--- src/rtl/rf_pkg.sv ---
// Shared constants for the register-file writeback slice.
//   XLEN       : default data width of the register write port
//   NREG       : number of architectural integer registers
//   REG_ADDR_W : register index width
//   X0_IDX     : index of the hard-wired zero register
package rf_pkg;

    localparam int unsigned XLEN       = 32;
    localparam int unsigned NREG       = 32;
    localparam int unsigned REG_ADDR_W = 5;

    localparam logic [REG_ADDR_W-1:0] X0_IDX = '0;

endpackage

--- src/rtl/wb_fifo.sv ---
// Synchronous FIFO holding load results waiting for a free register-file write slot.
// Ports:
//   clk, rst_n : clock, asynchronous active-low reset
//   push_i     : write wdata_i (ignored when full)
//   wdata_i    : entry to enqueue
//   pop_i      : drop the head entry (ignored when empty)
//   rdata_o    : head entry (valid when !empty_o)
//   full_o     : count == DEPTH
//   empty_o    : count == 0
//   count_o    : number of stored entries, 0..DEPTH
module wb_fifo
    import rf_pkg::*;
#(
    parameter int unsigned WIDTH = REG_ADDR_W + XLEN,
    parameter int unsigned DEPTH = 2,
    localparam int unsigned PTR_W = (DEPTH > 1) ? $clog2(DEPTH) : 1,
    localparam int unsigned CNT_W = PTR_W + 1
) (
    input  logic             clk,
    input  logic             rst_n,
    input  logic             push_i,
    input  logic [WIDTH-1:0] wdata_i,
    input  logic             pop_i,
    output logic [WIDTH-1:0] rdata_o,
    output logic             full_o,
    output logic             empty_o,
    output logic [CNT_W-1:0] count_o
);

    logic [WIDTH-1:0] mem_q [DEPTH];
    logic [PTR_W-1:0] wr_ptr_q, rd_ptr_q;
    logic [CNT_W-1:0] cnt_q, cnt_d;
    logic             do_push, do_pop;

    assign full_o  = (cnt_q == CNT_W'(DEPTH));
    assign empty_o = (cnt_q == '0);
    assign count_o = cnt_q;
    assign rdata_o = mem_q[rd_ptr_q];

    assign do_push = push_i && !full_o;
    assign do_pop  = pop_i && !empty_o;

    always_comb begin
        cnt_d = cnt_q;
        unique case ({do_push, do_pop})
            2'b10:   cnt_d = cnt_q + CNT_W'(1);
            2'b01:   cnt_d = cnt_q - CNT_W'(1);
            default: cnt_d = cnt_q;
        endcase
    end

    // DEPTH is a power of two, so pointers wrap by natural overflow.
    always_ff @(posedge clk or negedge rst_n) begin
        if (!rst_n) begin
            wr_ptr_q <= '0;
            rd_ptr_q <= '0;
            cnt_q    <= '0;
        end else begin
            if (do_push) wr_ptr_q <= wr_ptr_q + PTR_W'(1);
            if (do_pop)  rd_ptr_q <= rd_ptr_q + PTR_W'(1);
            cnt_q <= cnt_d;
        end
    end

    // Storage needs no reset: entries are only observed while counted.
    always_ff @(posedge clk) begin
        if (do_push) mem_q[wr_ptr_q] <= wdata_i;
    end

endmodule

--- src/rtl/rf_writeback.sv ---
// Register-file writeback arbiter with a pending-write scoreboard.
// ALU results (never back-pressured) take the single write port; load results are
// queued in wb_fifo and drain whenever the ALU leaves the port free.
// Ports:
//   clk, rst_n                 : clock, asynchronous active-low reset
//   alu_valid_i/rd_i/data_i    : ALU result, written one cycle later
//   ld_valid_i/rd_i/data_i     : load result offer; ld_ready_o = queue not full
//   issue_valid_i, issue_rd_i  : marks a destination register pending
//   WrEn_RF_o/WAddr_RF_o/WD_RF_o : registered register-file write port
//   pend_o                     : bit n set while a write to xn is outstanding
//   stall_req_o                : load queue full
module rf_writeback #(
    parameter int unsigned XLEN     = rf_pkg::XLEN,
    parameter int unsigned LQ_DEPTH = 2
) (
    input  logic                          clk,
    input  logic                          rst_n,
    input  logic                          alu_valid_i,
    input  logic [rf_pkg::REG_ADDR_W-1:0] alu_rd_i,
    input  logic [XLEN-1:0]               alu_data_i,
    input  logic                          ld_valid_i,
    output logic                          ld_ready_o,
    input  logic [rf_pkg::REG_ADDR_W-1:0] ld_rd_i,
    input  logic [XLEN-1:0]               ld_data_i,
    input  logic                          issue_valid_i,
    input  logic [rf_pkg::REG_ADDR_W-1:0] issue_rd_i,
    output logic                          WrEn_RF_o,
    output logic [rf_pkg::REG_ADDR_W-1:0] WAddr_RF_o,
    output logic [XLEN-1:0]               WD_RF_o,
    output logic [rf_pkg::NREG-1:0]       pend_o,
    output logic                          stall_req_o
);

    import rf_pkg::*;

    localparam int unsigned ENT_W = REG_ADDR_W + XLEN;
    localparam int unsigned CNT_W = $clog2(LQ_DEPTH) + 1;

    logic                  alu_wr, ld_push, q_pop, q_full, q_empty;
    logic [ENT_W-1:0]      q_head;
    logic [CNT_W-1:0]      q_cnt;

    logic                  wr_en_d, wr_en_q;
    logic [REG_ADDR_W-1:0] waddr_d, waddr_q;
    logic [XLEN-1:0]       wdata_d, wdata_q;
    logic [NREG-1:0]       pend_d, pend_q, clr_mask, set_mask;

    assign alu_wr      = alu_valid_i && (alu_rd_i != X0_IDX);
    assign ld_ready_o  = !q_full;
    // x0 loads complete the handshake but never enter the queue.
    assign ld_push     = ld_valid_i && ld_ready_o && (ld_rd_i != X0_IDX);
    assign q_pop       = !alu_wr && !q_empty;
    assign stall_req_o = (q_cnt == CNT_W'(LQ_DEPTH));

    wb_fifo #(
        .WIDTH (ENT_W),
        .DEPTH (LQ_DEPTH)
    ) u_lq (
        .clk     (clk),
        .rst_n   (rst_n),
        .push_i  (ld_push),
        .wdata_i ({ld_rd_i, ld_data_i}),
        .pop_i   (q_pop),
        .rdata_o (q_head),
        .full_o  (q_full),
        .empty_o (q_empty),
        .count_o (q_cnt)
    );

    // Port select: ALU first, else queue head; address/data hold when idle.
    always_comb begin
        wr_en_d = 1'b0;
        waddr_d = waddr_q;
        wdata_d = wdata_q;
        if (alu_wr) begin
            wr_en_d = 1'b1;
            waddr_d = alu_rd_i;
            wdata_d = alu_data_i;
        end else if (q_pop) begin
            wr_en_d = 1'b1;
            {waddr_d, wdata_d} = q_head;
        end
    end

    // Clear tracks the write currently on the port; a same-cycle issue re-sets it.
    always_comb begin
        clr_mask = wr_en_q ? (NREG'(1) << waddr_q) : '0;
        set_mask = issue_valid_i ? (NREG'(1) << issue_rd_i) : '0;
        pend_d   = ((pend_q & ~clr_mask) | set_mask) & ~NREG'(1);
    end

    always_ff @(posedge clk or negedge rst_n) begin
        if (!rst_n) begin
            wr_en_q <= 1'b0;
            waddr_q <= '0;
            wdata_q <= '0;
            pend_q  <= '0;
        end else begin
            wr_en_q <= wr_en_d;
            waddr_q <= waddr_d;
            wdata_q <= wdata_d;
            pend_q  <= pend_d;
        end
    end

    assign WrEn_RF_o  = wr_en_q;
    assign WAddr_RF_o = waddr_q;
    assign WD_RF_o    = wdata_q;
    assign pend_o     = pend_q;

endmodule

--- config.mk ---
export PLATFORM = asap7
export DESIGN_NAME = rf_writeback
export DESIGN_NICKNAME = d
export VERILOG_FILES = /design/src/rtl/rf_pkg.sv /design/src/rtl/wb_fifo.sv /design/src/rtl/rf_writeback.sv
export SDC_FILE = /design/constraint.sdc
export NUM_CORES = 1
export LEC_CHECK = 0
export ABC_AREA = 0
export BUFFER_PORTS_ARGS = -buffer_cell BUFx2_ASAP7_75t_R
export CORE_UTILIZATION = 62
export CORNER = BC
export CTS_BUF_LIST = BUFx8_ASAP7_75t_R
export CTS_CLUSTER_DIAMETER = 25
export DETAILED_ROUTE_END_ITERATION = 12
export PLACE_DENSITY = 0.95
export SLEW_MARGIN = 20
export SYNTH_ARGS = -nofsm -noshare
export SYNTH_HDL_FRONTEND = slang
export SYNTH_SLANG_ARGS = --single-unit
--- constraint.sdc ---
# times in ps, capacitances in fF
create_clock -name clk -period 330 [get_ports clk]
set_clock_uncertainty 20 [all_clocks]
set_input_delay 33 -clock clk [delete_from_list [all_inputs] [get_ports clk]]
set_output_delay 33 -clock clk [all_outputs]
set_load 1 [all_outputs]
# --- Word-level counts from Yosys, hierarchy flattened ---
# Memories as Yosys holds them, arrays and structs flattened.
# Cells that the tools add are included.
totals:
  regBits: 73
  ramBits: 74
  inputBits: 84
  out_inout_bits: 72
  wordCells: 45
  memories: 1
op_classes:
  addsub: 4
  eq_ne: 3
  shifts: 2
  n_mux: 11
  bitwise: 3
  n_reduce_logical: 14
memory_table:
  columns: ["name", "depth", "width", "read_ports", "rd_clocked_by_memory_dff", "write_ports", "line_no", "text"]
  rows:
  - ["u_lq.mem_q", 2, 37, 1, 0, 1, "wb_fifo.sv:30", "logic [WIDTH-1:0] mem_q [DEPTH];"]
ops:
  columns: ["operator", "n"]
  rows:
  - ["$mux 32", 4]
  - ["$shl 1x5->32 const A", 2]
  - ["$and 32x32->32", 1]
  - ["$not 32->32", 1]
  - ["$or 32x32->32", 1]
  - ["$mux 5", 2]
  - ["$reduce_bool 5->1", 2]
  - ["$logic_and 1x1->1", 6]
  - ["$eq 2x2->1 const B", 2]
  - ["$mux 1", 4]
  - ["$pmux 2 s2", 1]
  - ["$reduce_bool 2->1", 2]
  - ["$logic_not 1->1", 3]
  - ["$add 1x1->1 const B", 2]
  - ["$add 2x1->2 const B", 1]
  - ["$eq 2x1->1 const B", 1]
  - ["$logic_not 2->1", 1]
  - ["$sub 2x1->2 const B", 1]

# --- Depth between registers and ports, before layout ---
# Gate-level depths: netlist of run 1.
depth:
  depth_word: 7
  ltp_mapped: 7
  mapped_depth_nobuf: 4

# --- By module ---
# Synthesis of run 1 repeated with hierarchy kept, for this count alone.
hier_totals:
  cells_unflattened: 799
  area_unflattened_um2: 105.545
modules_own_cells:
  columns: ["mod", "instances", "cells_each", "area_per_inst_um2", "seq_area_each_um2"]
  rows:
  - ["rf_writeback", 1, 416, 54.806, 26.157]
  - ["wb_fifo", 1, 383, 50.738, 23.095]

# --- Worst setup path after synthesis of run 1 ---
# Ideal clock, no wire load.
synth_path:
  path_kind: "input to register"
  startpoint: "in ld_rd_i[4] (netlist name)"
  endpoint: "reg u_lq.cnt_q[0] (netlist: u_lq.count_o[0])"
  setup_ps: 14.7
  arrival_ps: 170.2
  required_time_ps: 295.3
  path_slack_ps: 125.1
  path_stages: 6
  n_path_buf: 3
  cell_sequence: "OR5x1 > OA211x2 > BUFx6f > BUFx12f > BUFx12f > XOR2x2"
synth_between:
  elab_chain_cells: 5
  elab_cells_between_ends: 7
  cone_classes: "eq/ne: 2; mux: 1; reduce/logical: 4"
synth_lines:
  columns: ["item", "line_no", "text"]
  rows:
  - ["from (decl)", "rf_writeback.sv:23", "input logic [rf_pkg::REG_ADDR_W-1:0] ld_rd_i,"]
  - ["$reduce_bool 5->1 (*)", "rf_writeback.sv:51", "assign ld_push = ld_valid_i && ld_ready_o && (ld_rd_i != X0_IDX);"]
  - ["$logic_and 1x1->1 (*)", "rf_writeback.sv:51", null]
  - ["$logic_and 1x1->1 (*)", "wb_fifo.sv:40", "assign do_push = push_i && !full_o;"]
  - ["$eq 2x1->1 or $eq 2x2->1 (tied branches)", "wb_fifo.sv:45", "unique case ({do_push, do_pop})"]
  - ["$pmux 2 s2 or $reduce_bool 2->1 (tied branches)", null, null]
  - ["to (signal assigned)", "wb_fifo.sv:61", "cnt_q <= cnt_d;"]
  - ["to (decl)", "wb_fifo.sv:32", "logic [CNT_W-1:0] cnt_q, cnt_d;"]
# Mark *: on every way between the ends. The rest lies on a longest branch, timed or not.
# A chain may end at the register's enable or synchronous reset.

# --- Worst setup path in the final report of run 1 ---
layout_path:
  startpoint: "reg u_lq.cnt_q[0] (netlist: u_lq.count_o[0])"
  endpoint: "mem u_lq.mem_q[1][14] (netlist name)"
layout_between:
  elab_chain_cells: 7
layout_lines:
  columns: ["item", "line_no", "text"]
  rows:
  - ["$eq 2x2->1 (*)", "wb_fifo.sv:35", "assign full_o = (cnt_q == CNT_W'(DEPTH));"]
  - ["$logic_not 1->1 (*)", "wb_fifo.sv:40, rf_writeback.sv:49", null]
  - ["$logic_and 1x1->1 (2 in a row)", "rf_writeback.sv:51", null]
  - ["$logic_and 1x1->1 (*)", "wb_fifo.sv:40", null]
  - ["$mux 1 (*)", "wb_fifo.sv:67", "if (do_push) mem_q[wr_ptr_q] <= wdata_i;"]
  - ["$mux 1 (not written as such) (*)", "wb_fifo.sv:67", null]
  - ["to (decl)", "wb_fifo.sv:30", null]
# Marks and branches as above.

==> results of run 1 <==
==> cells by family (layout without fill, tap and decap cells) <==
group	Yosys count	count (layout)	share of synthesized area (%)
compound gates	290	290	31.07
xor+xnor	3	3	0.4821
buf+inv	170	473	10.12
flops	147	147	47.90
other cells	2	74	0.08508
simple gates	118	118	10.34
==> through the flow <==
| step | instances | setup slack [ps] | total power (W) |
|---|---|---|---|
| after floorplan | 802 | 125.1 | 0.002864 |
| after global placement | 1006 | 84.28 | 0.003113 |
| after CTS | 1198 | 108.2 | 0.003688 |
| final | 1199 | 98.38 | 0.003723 |
| after global routing | 1199 | 95.46 | 0.003829 |
| after detailed placement | 1006 | 82.91 | 0.003145 |
==> cells in the final DEF, fill, tap and decap left out, types with 10 or more instances in the layout <==
master and n:
AO21x2_ASAP7_75t_R 56, AOI21x1_ASAP7_75t_R 36, NAND2x1_ASAP7_75t_R 43, OA21x2_ASAP7_75t_R 37, AO21x1_ASAP7_75t_R 54, DFFHQNx1_ASAP7_75t_R 74
AO221x1_ASAP7_75t_R 35, OAI21x1_ASAP7_75t_R 32, INVx1_ASAP7_75t_R 121, BUFx2_ASAP7_75t_R 315, DFFASRHQNx1_ASAP7_75t_R 73, BUFx8_ASAP7_75t_R 19
TIEHIx1_ASAP7_75t_R 73, OA211x2_ASAP7_75t_R 38, AND3x1_ASAP7_75t_R 41, BUFx3_ASAP7_75t_R 10
==> report_power, final <==
group	switching, W	leakage, nW	internal (W)
Sequential	0.000203	20.3	0.00124
Clock	0.000243	3.25	0.000270
Combinational	0.000864	41.4	0.000906
==> sequential cells by signal, summed over array words and instances, names as in the netlist <==
register and cells:
WAddr_RF_o 5, WD_RF_o 32, WrEn_RF_o 1, pend_o 31, u_lq.count_o 2, u_lq.mem_q 74, u_lq.rd_ptr_q 1, u_lq.wr_ptr_q 1
==> worst max-delay path, delay by kind of cell, from the launching register on <==
| family | cells | cell delay, ps |
|---|---|---|
| buffers and inverters | 2 | 71 |
| flip-flops | 1 | 52 |
| AO/OA/AOI/OAI | 2 | 44 |
| AND/OR/NAND/NOR | 1 | 25 |
==> routing by layer <==
layer | up-vias | wire length [um] | global-route usage [%]
M1 | 3139 | - | -
M4 | 122 | 361 | 3.420
M6 | 0 | 0 | 0
M2 | 4438 | 746 | 29.61
M5 | 0 | 112 | 5.008
M7 | - | 0 | 0
M3 | 834 | 1298 | 29.96
==> worst paths after layout <==
kind | startpoint | to | slack (ps) | cells past startpoint
max | u_lq.count_o[0]$_DFFE_PN0P_ | u_lq.mem_q[1][14]$_DFFE_PP_ | 98 | 5
min | ld_data_i[2] | u_lq.mem_q[1][2]$_DFFE_PP_ | 2 | 4
max reg2reg | u_lq.count_o[0]$_DFFE_PN0P_ | u_lq.mem_q[1][14]$_DFFE_PP_ | 98 | 5
min reg2reg | u_lq.mem_q[1][36]$_DFFE_PP_ | u_lq.mem_q[1][36]$_DFFE_PP_ | 25 | 2
max in group asynchronous | rst_n | WD_RF_o[17]$_DFFE_PN0P_ | 208 | 3
min in group asynchronous | rst_n | WD_RF_o[29]$_DFFE_PN0P_ | 3 | 2
==> cell type report <==
type | count | area [um2]
fillers | 646 | 30.97
tie cells | 74 | 3.237
repair buffers | 327 | 24.13
well taps | 94 | 2.741
clock buffers | 19 | 3.324
clock inverters | 13 | 0.6998
inverters | 114 | 4.986
flip-flops and latches | 147 | 49.25
multi-input cells | 411 | 43.07
==> flow_metrics.tcl, run 1 <==
set metrics [dict create \
    min-delay-path-class "in2reg" \
    synth_flop_cell "DFFHQNx1_ASAP7_75t_R" \
    setup_total_negative_slack_ps 0 \
    die_width_um 14.88 \
    place_area_um2 115.7 \
    crit_chain "INVx1, OA211x2, BUFx3, AND3x1, AO21x2" \
    clk_path_buf_depth 2 \
    clk_latency_ps 48 \
    cts_inserted_buffers 17 \
    synthArstFlopShare_pct 49.66 \
    critical_path_arrival_ps 251 \
    timing.hold.ws_ps 1.508 \
    worst_setup_hold_path_clk_slew_ps 12 \
    syn-mean-instance-area_um2 0.1408 \
    timing.critical_path.required_ps 349 \
    post-synth-top-count-cell "INVx1_ASAP7_75t_R" \
    cts_sinks 147 \
    initial_utilization_pct 63.31 \
    tritoncts "done" \
    grt_pass1_wl_mm 4.007 \
    clockRootBuffer "BUFx8_ASAP7_75t_R" \
    slowest_stage_delay_cp_ps 52 \
    setup_repair_after_global_routing_missed_its_margin "false" \
    result_of_the_run "complete, no violations" \
    cp_slowest_cell "DFFASRHQNx1_ASAP7_75t_R" \
    number_of_diodes 0 \
    place_congestion 0.6001 \
    syn-cell-area_um2 102.8 \
    worst_slew_margin_rel_pct 53.82 \
    synthTopCellsByCount "INVx1_ASAP7_75t_R, DFFHQNx1_ASAP7_75t_R, DFFASRHQNx1_ASAP7_75t_R" \
    detail_route.vias_per_cell 7.117 \
    pwr_density_cell_mw_per_mm2 28330 \
    detailroute.via_count 8533 \
    finalSetupViolCount 0 \
    leakagePower_nw 64.93 \
    critPathMaxFanout 41 \
    first_iteration_detailed_routing_drc_count 269 \
    post-cts-setup-buffers 0 \
    final_core_utilization_pct 80.93 \
    vdd_drop_max_v 0.008281 \
    synthesis.yosys.warnings 1 \
    synth-seq-area-share_pct 47.90 \
    final_nets 1176 \
    wl_per_cell_um 2.101 \
    dp_hpwl_mm 1.539 \
    postRouteWirelength_mm 2.519 \
    port-buffer-count 154 \
    layout-area-overhead-vs-synth_pct 27.84 \
    fin_crit_sh_pct 70.19 \
    placeableCoreArea_um2 162.4 \
    hold_viol_final 0 \
    number_of_synthesized_register_bits 147 \
    pin_count_of_the_biggest_net_entering_global_routing 52 \
    ant_nets 0 \
    timing_max_transition_violations_final 0 \
    global_route.usage.total_pct 13.98 \
    cts-htree-levels 4 \
    fmax_mhz 4317 \
    dieArea_um2 221.3 \
    hold_buffers 160 \
    post_synth_main_area_contributors "DFFASRHQNx1_ASAP7_75t_R, DFFHQNx1_ASAP7_75t_R, AO21x2_ASAP7_75t_R" \
    period_needed_ps 231.6 \
    cap_violations 0 \
    rows 47 \
    drcViolationCount 0 \
    chipHeight_um 14.88 \
    timing.setup.critical_path_class "reg2reg" \
    synth_largest_type_area_fraction_pct 26.91 \
    design.portCount 156 \
    endpoint_kind_of_the_worst_setup_timing_path "register" \
    dr.pass1.iters 7 \
    netlist_instances 730 \
    synth.distinct_cells 29 \
    global_route.overflow_total 0 \
    fin_area_um2 131.4 \
    first_global_vias 8080 \
    worst_pin_slew_ps 147.8 \
    critical_path.startpoint_type "register" \
    drive_gt1_share_pct 45.43 \
    post_cts_resized 0 \
    post-synth-top-area-cell "DFFASRHQNx1_ASAP7_75t_R" \
]
Note: power is estimated with default switching activity, not from simulation.
==> run 2, diff against run 1 <==
ABC_AREA = 1   (was 0)
CORE_UTILIZATION = 58   (was 62)
clock period = 218 ps   (was 330 ps; I/O delays follow)
==> run 2 against run 1 <==
The flow now finishes with violations (setup timing). Hold slack lost 0.63 ps. Sequential power grew 56%. Largest power group unchanged. Sequential share of layout area shrank 2.5 points. First-iteration DRC count grew 24%. Critical endpoint is now u_lq.mem_q[1][11]$_DFFE_PP_. Total power grew 59%. Cell area grew 7.3%. Count of clock-buffer cells in the layout shrank 1. Final cell count grew 9.9%. Register-to-register slack lost 110 ps.
==> flow_metrics.tcl, run 2 <==
set metrics [dict create \
    result_of_the_run "finished with violations" \
    failed_checks "setup timing" \
    pre_cts_ws_ps 9.928 \
    timing.setup.critical_path_class "reg2reg" \
    design.portCount 156 \
    number_of_synthesized_register_bits 147 \
    synth-compound-area-share_pct 24.17 \
    fin_area_um2 141.0 \
    synth_simple_gate_area_share_pct 17.40 \
    layout.cells.most_common "BUFx2_ASAP7_75t_R" \
    cts_sinks 147 \
    timing_max_transition_violations_final 0 \
    die_width_um 15.35 \
    critical_path.startpoint_type "register" \
    placeableCoreArea_um2 175.7 \
    syn-cell-area_um2 103.4 \
    synthTopCellsByCount "INVx1_ASAP7_75t_R, AO21x1_ASAP7_75t_R, DFFHQNx1_ASAP7_75t_R" \
    critPathMaxFanout 27 \
    synth_flop_cell "DFFHQNx1_ASAP7_75t_R" \
    netlist_instances 747 \
    synth_adder_area_share_pct 0 \
    pwr-share-clk_pct 13.6 \
    top_reg_by_flops "u_lq.mem_q" \
    layout-area-overhead-vs-synth_pct 36.38 \
    final_cell_mix "BUFx2_ASAP7_75t_R, INVx1_ASAP7_75t_R, AO21x1_ASAP7_75t_R, DFFHQNx1_ASAP7_75t_R" \
    clockRootBuffer "BUFx8_ASAP7_75t_R" \
    pwr_density_cell_mw_per_mm2 41910 \
    synth_comb_area_leader "compound AO/OA/AOI/OAI gates" \
    detailroute.via_count 9293 \
    cts-htree-levels 4 \
    power.net_switching_w 0.002261 \
    synth.distinct_cells 34 \
    leakagePower_nw 72.91 \
    fin_crit_sh_pct 104.4 \
    number_of_diodes 0 \
    final_nets 1291 \
    hold_viol_final 0 \
    ant_nets 0 \
    largest_reg_flops 74 \
    period_needed_ps 227.6 \
    critical_path_arrival_ps 247 \
    syn-mean-instance-area_um2 0.1384 \
    clk_latency_ps 49 \
    first_global_vias 8659 \
    setup_slack_ps -9.585 \
    wl_per_cell_um 2.282 \
    finalSetupViolCount 14 \
    cap_violations 0 \
    dr.pass1.iters 5 \
    min-delay-path-class "in2reg" \
    global_route.overflow_total 0 \
    worst_setup_hold_path_clk_slew_ps 15 \
    port-buffer-count 154 \
    combPwrFrac_pct 48.5 \
    drcViolationCount 0 \
    post-synth-top-count-cell "INVx1_ASAP7_75t_R" \
    global_route.usage.total_pct 14.44 \
    timing.critical_path.required_ps 238 \
    first_iteration_detailed_routing_drc_count 334 \
    cts_inserted_buffers 17 \
    fmax_mhz 4394 \
    synthesis.yosys.warnings 1 \
    place_area_um2 118.8 \
    post-synth-top-area-cell "DFFASRHQNx1_ASAP7_75t_R" \
    place_congestion 0.6185 \
    drive_gt1_share_pct 42.87 \
    tritoncts "done" \
    pin_count_of_the_biggest_net_entering_global_routing 60 \
    chipHeight_um 15.35 \
    post_synth_main_area_contributors "DFFASRHQNx1_ASAP7_75t_R, DFFHQNx1_ASAP7_75t_R, AO21x1_ASAP7_75t_R" \
    netSwitchingFraction_pct 38.26 \
    post_synthesis_xor_xnor_area_fraction_pct 0.7756 \
    worst_pin_slew_ps 143.3 \
    dieArea_um2 235.7 \
    power.share.sequential_pct 37.9 \
    clk_path_buf_depth 2 \
    postRouteWirelength_mm 3.008 \
    intPower_w 0.003649 \
    detail_route.vias_per_cell 7.051 \
    grt_pass1_wl_mm 4.276 \
    synth_largest_type_area_fraction_pct 26.77 \
    dp_hpwl_mm 1.540 \
    synth-seq-area-share_pct 47.64 \
    endpoint_kind_of_the_worst_setup_timing_path "register" \
    initial_utilization_pct 58.83 \
    rows 49 \
    worst_slew_margin_rel_pct 55.21 \
    vdd_drop_max_v 0.01176 \
    synthArstFlopShare_pct 49.66 \
]
## run 2: logic make-up after synthesis
logic type | count (synthesis)
AO/OA/AOI/OAI | 227
XOR/XNOR | 5
buffers and inverters | 176
flip-flops | 147
other | 2
AND/OR/NAND/NOR | 190
## run 2: timing repair
action / CTS / global route
gates resized for setup: 0 / 3
setup endpoints to repair: 0 / 34
hold endpoints to repair: 199 / 35
hold buffers: 216 / 22
setup buffers: 0 / 6
## run 2: power groups by stage
stage	Sequential (W)	Clock (W)	Combinational, W
2_1_floorplan	0.00220	0	0.00197
3_3_place_gp	0.00223	0	0.00239
3_5_place_dp	0.00223	0	0.00242
4_1_cts	0.00221	0.000784	0.00268
5_1_grt	0.00226	0.000830	0.00295
6_report	0.00224	0.000803	0.00286
## run 2: worst paths after layout
kind                            depth (start not counted)  slack (ps)                         from                           to
worst min-delay path                                    6         0.9               alu_data_i[24]      WD_RF_o[24]$_DFFE_PN0P_
worst max register to register                          9         -10  u_lq.count_o[0]$_DFFE_PN0P_  u_lq.mem_q[1][11]$_DFFE_PP_
worst min register to register                          1          18          pend_o[6]$_DFF_PN0_          pend_o[6]$_DFF_PN0_
worst max-delay path                                    9         -10  u_lq.count_o[0]$_DFFE_PN0P_  u_lq.mem_q[1][11]$_DFFE_PP_
max in group asynchronous                               5         140                        rst_n      WD_RF_o[15]$_DFFE_PN0P_
min in group asynchronous                               5           1                        rst_n          pend_o[3]$_DFF_PN0_
## run 2: stage by stage
step / util, % / hold slack, ps / cells / TNS, ps / total power [W]
floorplan: - / -15.10 / 819 / 0 / 0.004170
global placement: 67.61 / 8.119 / 1042 / 0 / 0.004615
detailed placement: 67.61 / 8.344 / 1042 / 0 / 0.004658
CTS: 78.89 / -18.38 / 1290 / 0 / 0.005670
global route: 80.23 / 0.4622 / 1318 / -83.67 / 0.006037
finish: 80.23 / 0.8820 / 1318 / -63.89 / 0.005910
## run 2: routing by layer
metal  vias up  wire, um  global-route usage (%)
M5           0       131                   3.809
M2        4850       835                   28.88
M1        3346         -                       -
M6           0         0                       0
M3         954      1626                   32.68
M4         143       415                   4.617
M7           -         0                       0
## run 2: final cells by class
| class | count | area [um2] |
|---|---|---|
| Multi-Input combinational cell | 422 | 43.78 |
| Clock inverter | 14 | 0.9185 |
| Tap cell | 98 | 2.858 |
| Timing Repair Buffer | 425 | 32.51 |
| Fill cell | 612 | 34.74 |
| Tie cell | 74 | 3.237 |
| Sequential cell | 147 | 49.25 |
| Inverter | 120 | 5.293 |
| Clock buffer | 18 | 3.149 |
## run 2: worst max-delay path: stages (launching register included)
cell                     delay (ps)
DFFASRHQNx1_ASAP7_75t_R          48
INVx2_ASAP7_75t_R                11
OAI21x1_ASAP7_75t_R              12
INVx2_ASAP7_75t_R                 9
OAI21x1_ASAP7_75t_R              12
OR2x2_ASAP7_75t_R                25
BUFx10_ASAP7_75t_R               24
NAND2x1_ASAP7_75t_R              15
OA21x2_ASAP7_75t_R               17
BUFx2_ASAP7_75t_R                13
==> run 3, diff against run 2 <==
GPL_ROUTABILITY_DRIVEN = 1   (was default)
clock period = 230 ps   (was 218 ps; I/O delays follow)
==> run 3 against run 2 <==
The run now ends clean. Clock power about the same. Die area did not move. Global-route usage rose by 0.32 points. Sequential power fell by 6%. Total power shrank 5.3%. Fmax up 1.2%. Via count shrank 0.54%. Combinational power fell by 6%. Non-clock buffer count fell by 6. Critical endpoint is now u_lq.mem_q[1][16]$_DFFE_PP_. Largest cell class unchanged.
==> flow_metrics.tcl, run 3 (same netlist as run 2, synthesis figures left out) <==
set metrics [dict create \
    worst_slew_margin_rel_pct 54.42 \
    timing.setup.critical_path_class "reg2reg" \
    hold_viol_final 0 \
    clk_latency_ps 49 \
    crit-reg2reg-launch "u_lq.count_o[0]$_DFFE_PN0P_" \
    crit_chain "INVx2, OAI21x1, INVx2, OAI21x1, OR2x2, BUFx3, NAND2x1, OA21x2, BUFx2" \
    pwr_density_cell_mw_per_mm2 39990 \
    leakagePower_nw 71.87 \
    post-cts-setup-buffers 0 \
    port-buffer-count 154 \
    largest_reg_flops 74 \
    clk_path_buf_depth 2 \
    worst_path_dominant_cell_family "buffers and inverters" \
    fin_crit_sh_pct 97.79 \
    min_from "ld_rd_i[0]" \
    worst_pin_slew_ps 145.9 \
    placeableCoreArea_um2 175.7 \
    final_nets 1285 \
    result_of_the_run "complete, no violations" \
    cp_slowest_cell "DFFASRHQNx1_ASAP7_75t_R" \
    setup_total_negative_slack_ps 0 \
    final_cell_count_no_fill 1312 \
    first_global_vias 8629 \
    ant_nets 0 \
    critical_path.startpoint_type "register" \
    place_inst 1041 \
    period_needed_ps 224.9 \
    endpoint_kind_of_the_worst_setup_timing_path "register" \
    post_cts_resized 0 \
    place_congestion 0.6280 \
    timing.critical_path.required_ps 251 \
    pin_count_of_the_biggest_net_entering_global_routing 51 \
    rows 49 \
    cts_sinks 147 \
    global_route.overflow_total 0 \
    clockRootBuffer "BUFx8_ASAP7_75t_R" \
    layout.cells.most_common "BUFx2_ASAP7_75t_R" \
    top_reg_by_flops "u_lq.mem_q" \
    path_buf_inv 4 \
    worstSetupStartpoint "u_lq.count_o[0]$_DFFE_PN0P_" \
    global_route.usage.total_pct 14.77 \
    setup_slack_ps 5.092 \
    grt_pass1_wl_mm 4.368 \
    fin_area_um2 140.0 \
    final_cell_mix "BUFx2_ASAP7_75t_R, INVx1_ASAP7_75t_R, AO21x1_ASAP7_75t_R, DFFHQNx1_ASAP7_75t_R" \
    vdd_drop_max_v 0.01140 \
    setup_repair_after_global_routing_missed_its_margin "false" \
    first_iteration_detailed_routing_drc_count 297 \
    number_of_diodes 0 \
    detailroute.via_count 9243 \
    initial_utilization_pct 58.83 \
    chipHeight_um 15.35 \
    drive_gt1_share_pct 42.75 \
    min-delay-path-class "in2reg" \
    timing_max_transition_violations_final 0 \
    finalSetupViolCount 0 \
    pre_cts_ws_ps 20.77 \
    place_area_um2 118.2 \
    postRouteWirelength_mm 2.872 \
    critPathMaxFanout 20 \
    final_core_utilization_pct 79.66 \
    hold_buffers 216 \
    worst_setup_hold_path_clk_slew_ps 13 \
    dieArea_um2 235.7 \
    wl_per_cell_um 2.189 \
    cap_violations 0 \
    dr.pass1.iters 4 \
    dp_hpwl_mm 1.583 \
    tritoncts "done" \
    cts_inserted_buffers 17 \
    design.portCount 156 \
    critical_path_arrival_ps 246 \
    fmax_mhz 4446 \
    slowest_stage_delay_cp_ps 46 \
    layout-area-overhead-vs-synth_pct 35.41 \
    drcViolationCount 0 \
    die_width_um 15.35 \
    detail_route.vias_per_cell 7.045 \
    cts-htree-levels 4 \
]
-- run 3: path summary, 6_finish.rpt --
path                       slack, ps  depth (start not counted)                           to
min in group asynchronous          8                          5    WAddr_RF_o[4]$_DFFE_PN0P_
hold / removal                     1                          5  u_lq.mem_q[0][32]$_DFFE_PP_
setup reg to reg                   5                          9  u_lq.mem_q[1][16]$_DFFE_PP_
max in group asynchronous        151                          5      WD_RF_o[19]$_DFFE_PN0P_
setup / recovery                   5                          9  u_lq.mem_q[1][16]$_DFFE_PP_
hold reg to reg                   18                          1         pend_o[14]$_DFF_PN0_
-- run 3: through the flow --
step,hold WS (ps),power (W)
finish,1.024,0.005598
global route,0.2273,0.005727
CTS,-22.41,0.005443
detailed placement,17.11,0.004394
global placement,16.53,0.004345
floorplan,-13.90,0.003953
-- run 3: routing by layer --
layer	GRT usage, %	share of wire (%)	wire length [um]
M2	30.61	30	854
M4	4.413	13	379
M6	0	0	0
M7	0	0	0
M5	3.915	3.7	107
M3	32.75	53	1531
-- run 3: worst register-to-register path, delay by kind of cell, from the launching register on --
family / cells / stage delay [ps]
AOI/OAI and AO/OA: 3 / 42
and+or+nand+nor: 2 / 45
DFF: 1 / 46
buffers and inverters: 4 / 65
-- run 3: final cells by class --
class	count	area (um2)
flip-flops and latches	147	49.25
clock inverters	13	1.035
multi-input cells	422	43.78
well taps	98	2.858
clock buffers	19	3.324
repair buffers	419	31.22
inverters	120	5.293
fillers	629	35.75
tie cells	74	3.237
-- run 3: power by group --
part           leakage [nW]  total [W]  switching (W)  internal [W]
registers              19.7    0.00211       0.000353       0.00175
logic                  48.5    0.00269        0.00138       0.00131
clock network          3.63   0.000800       0.000398      0.000402
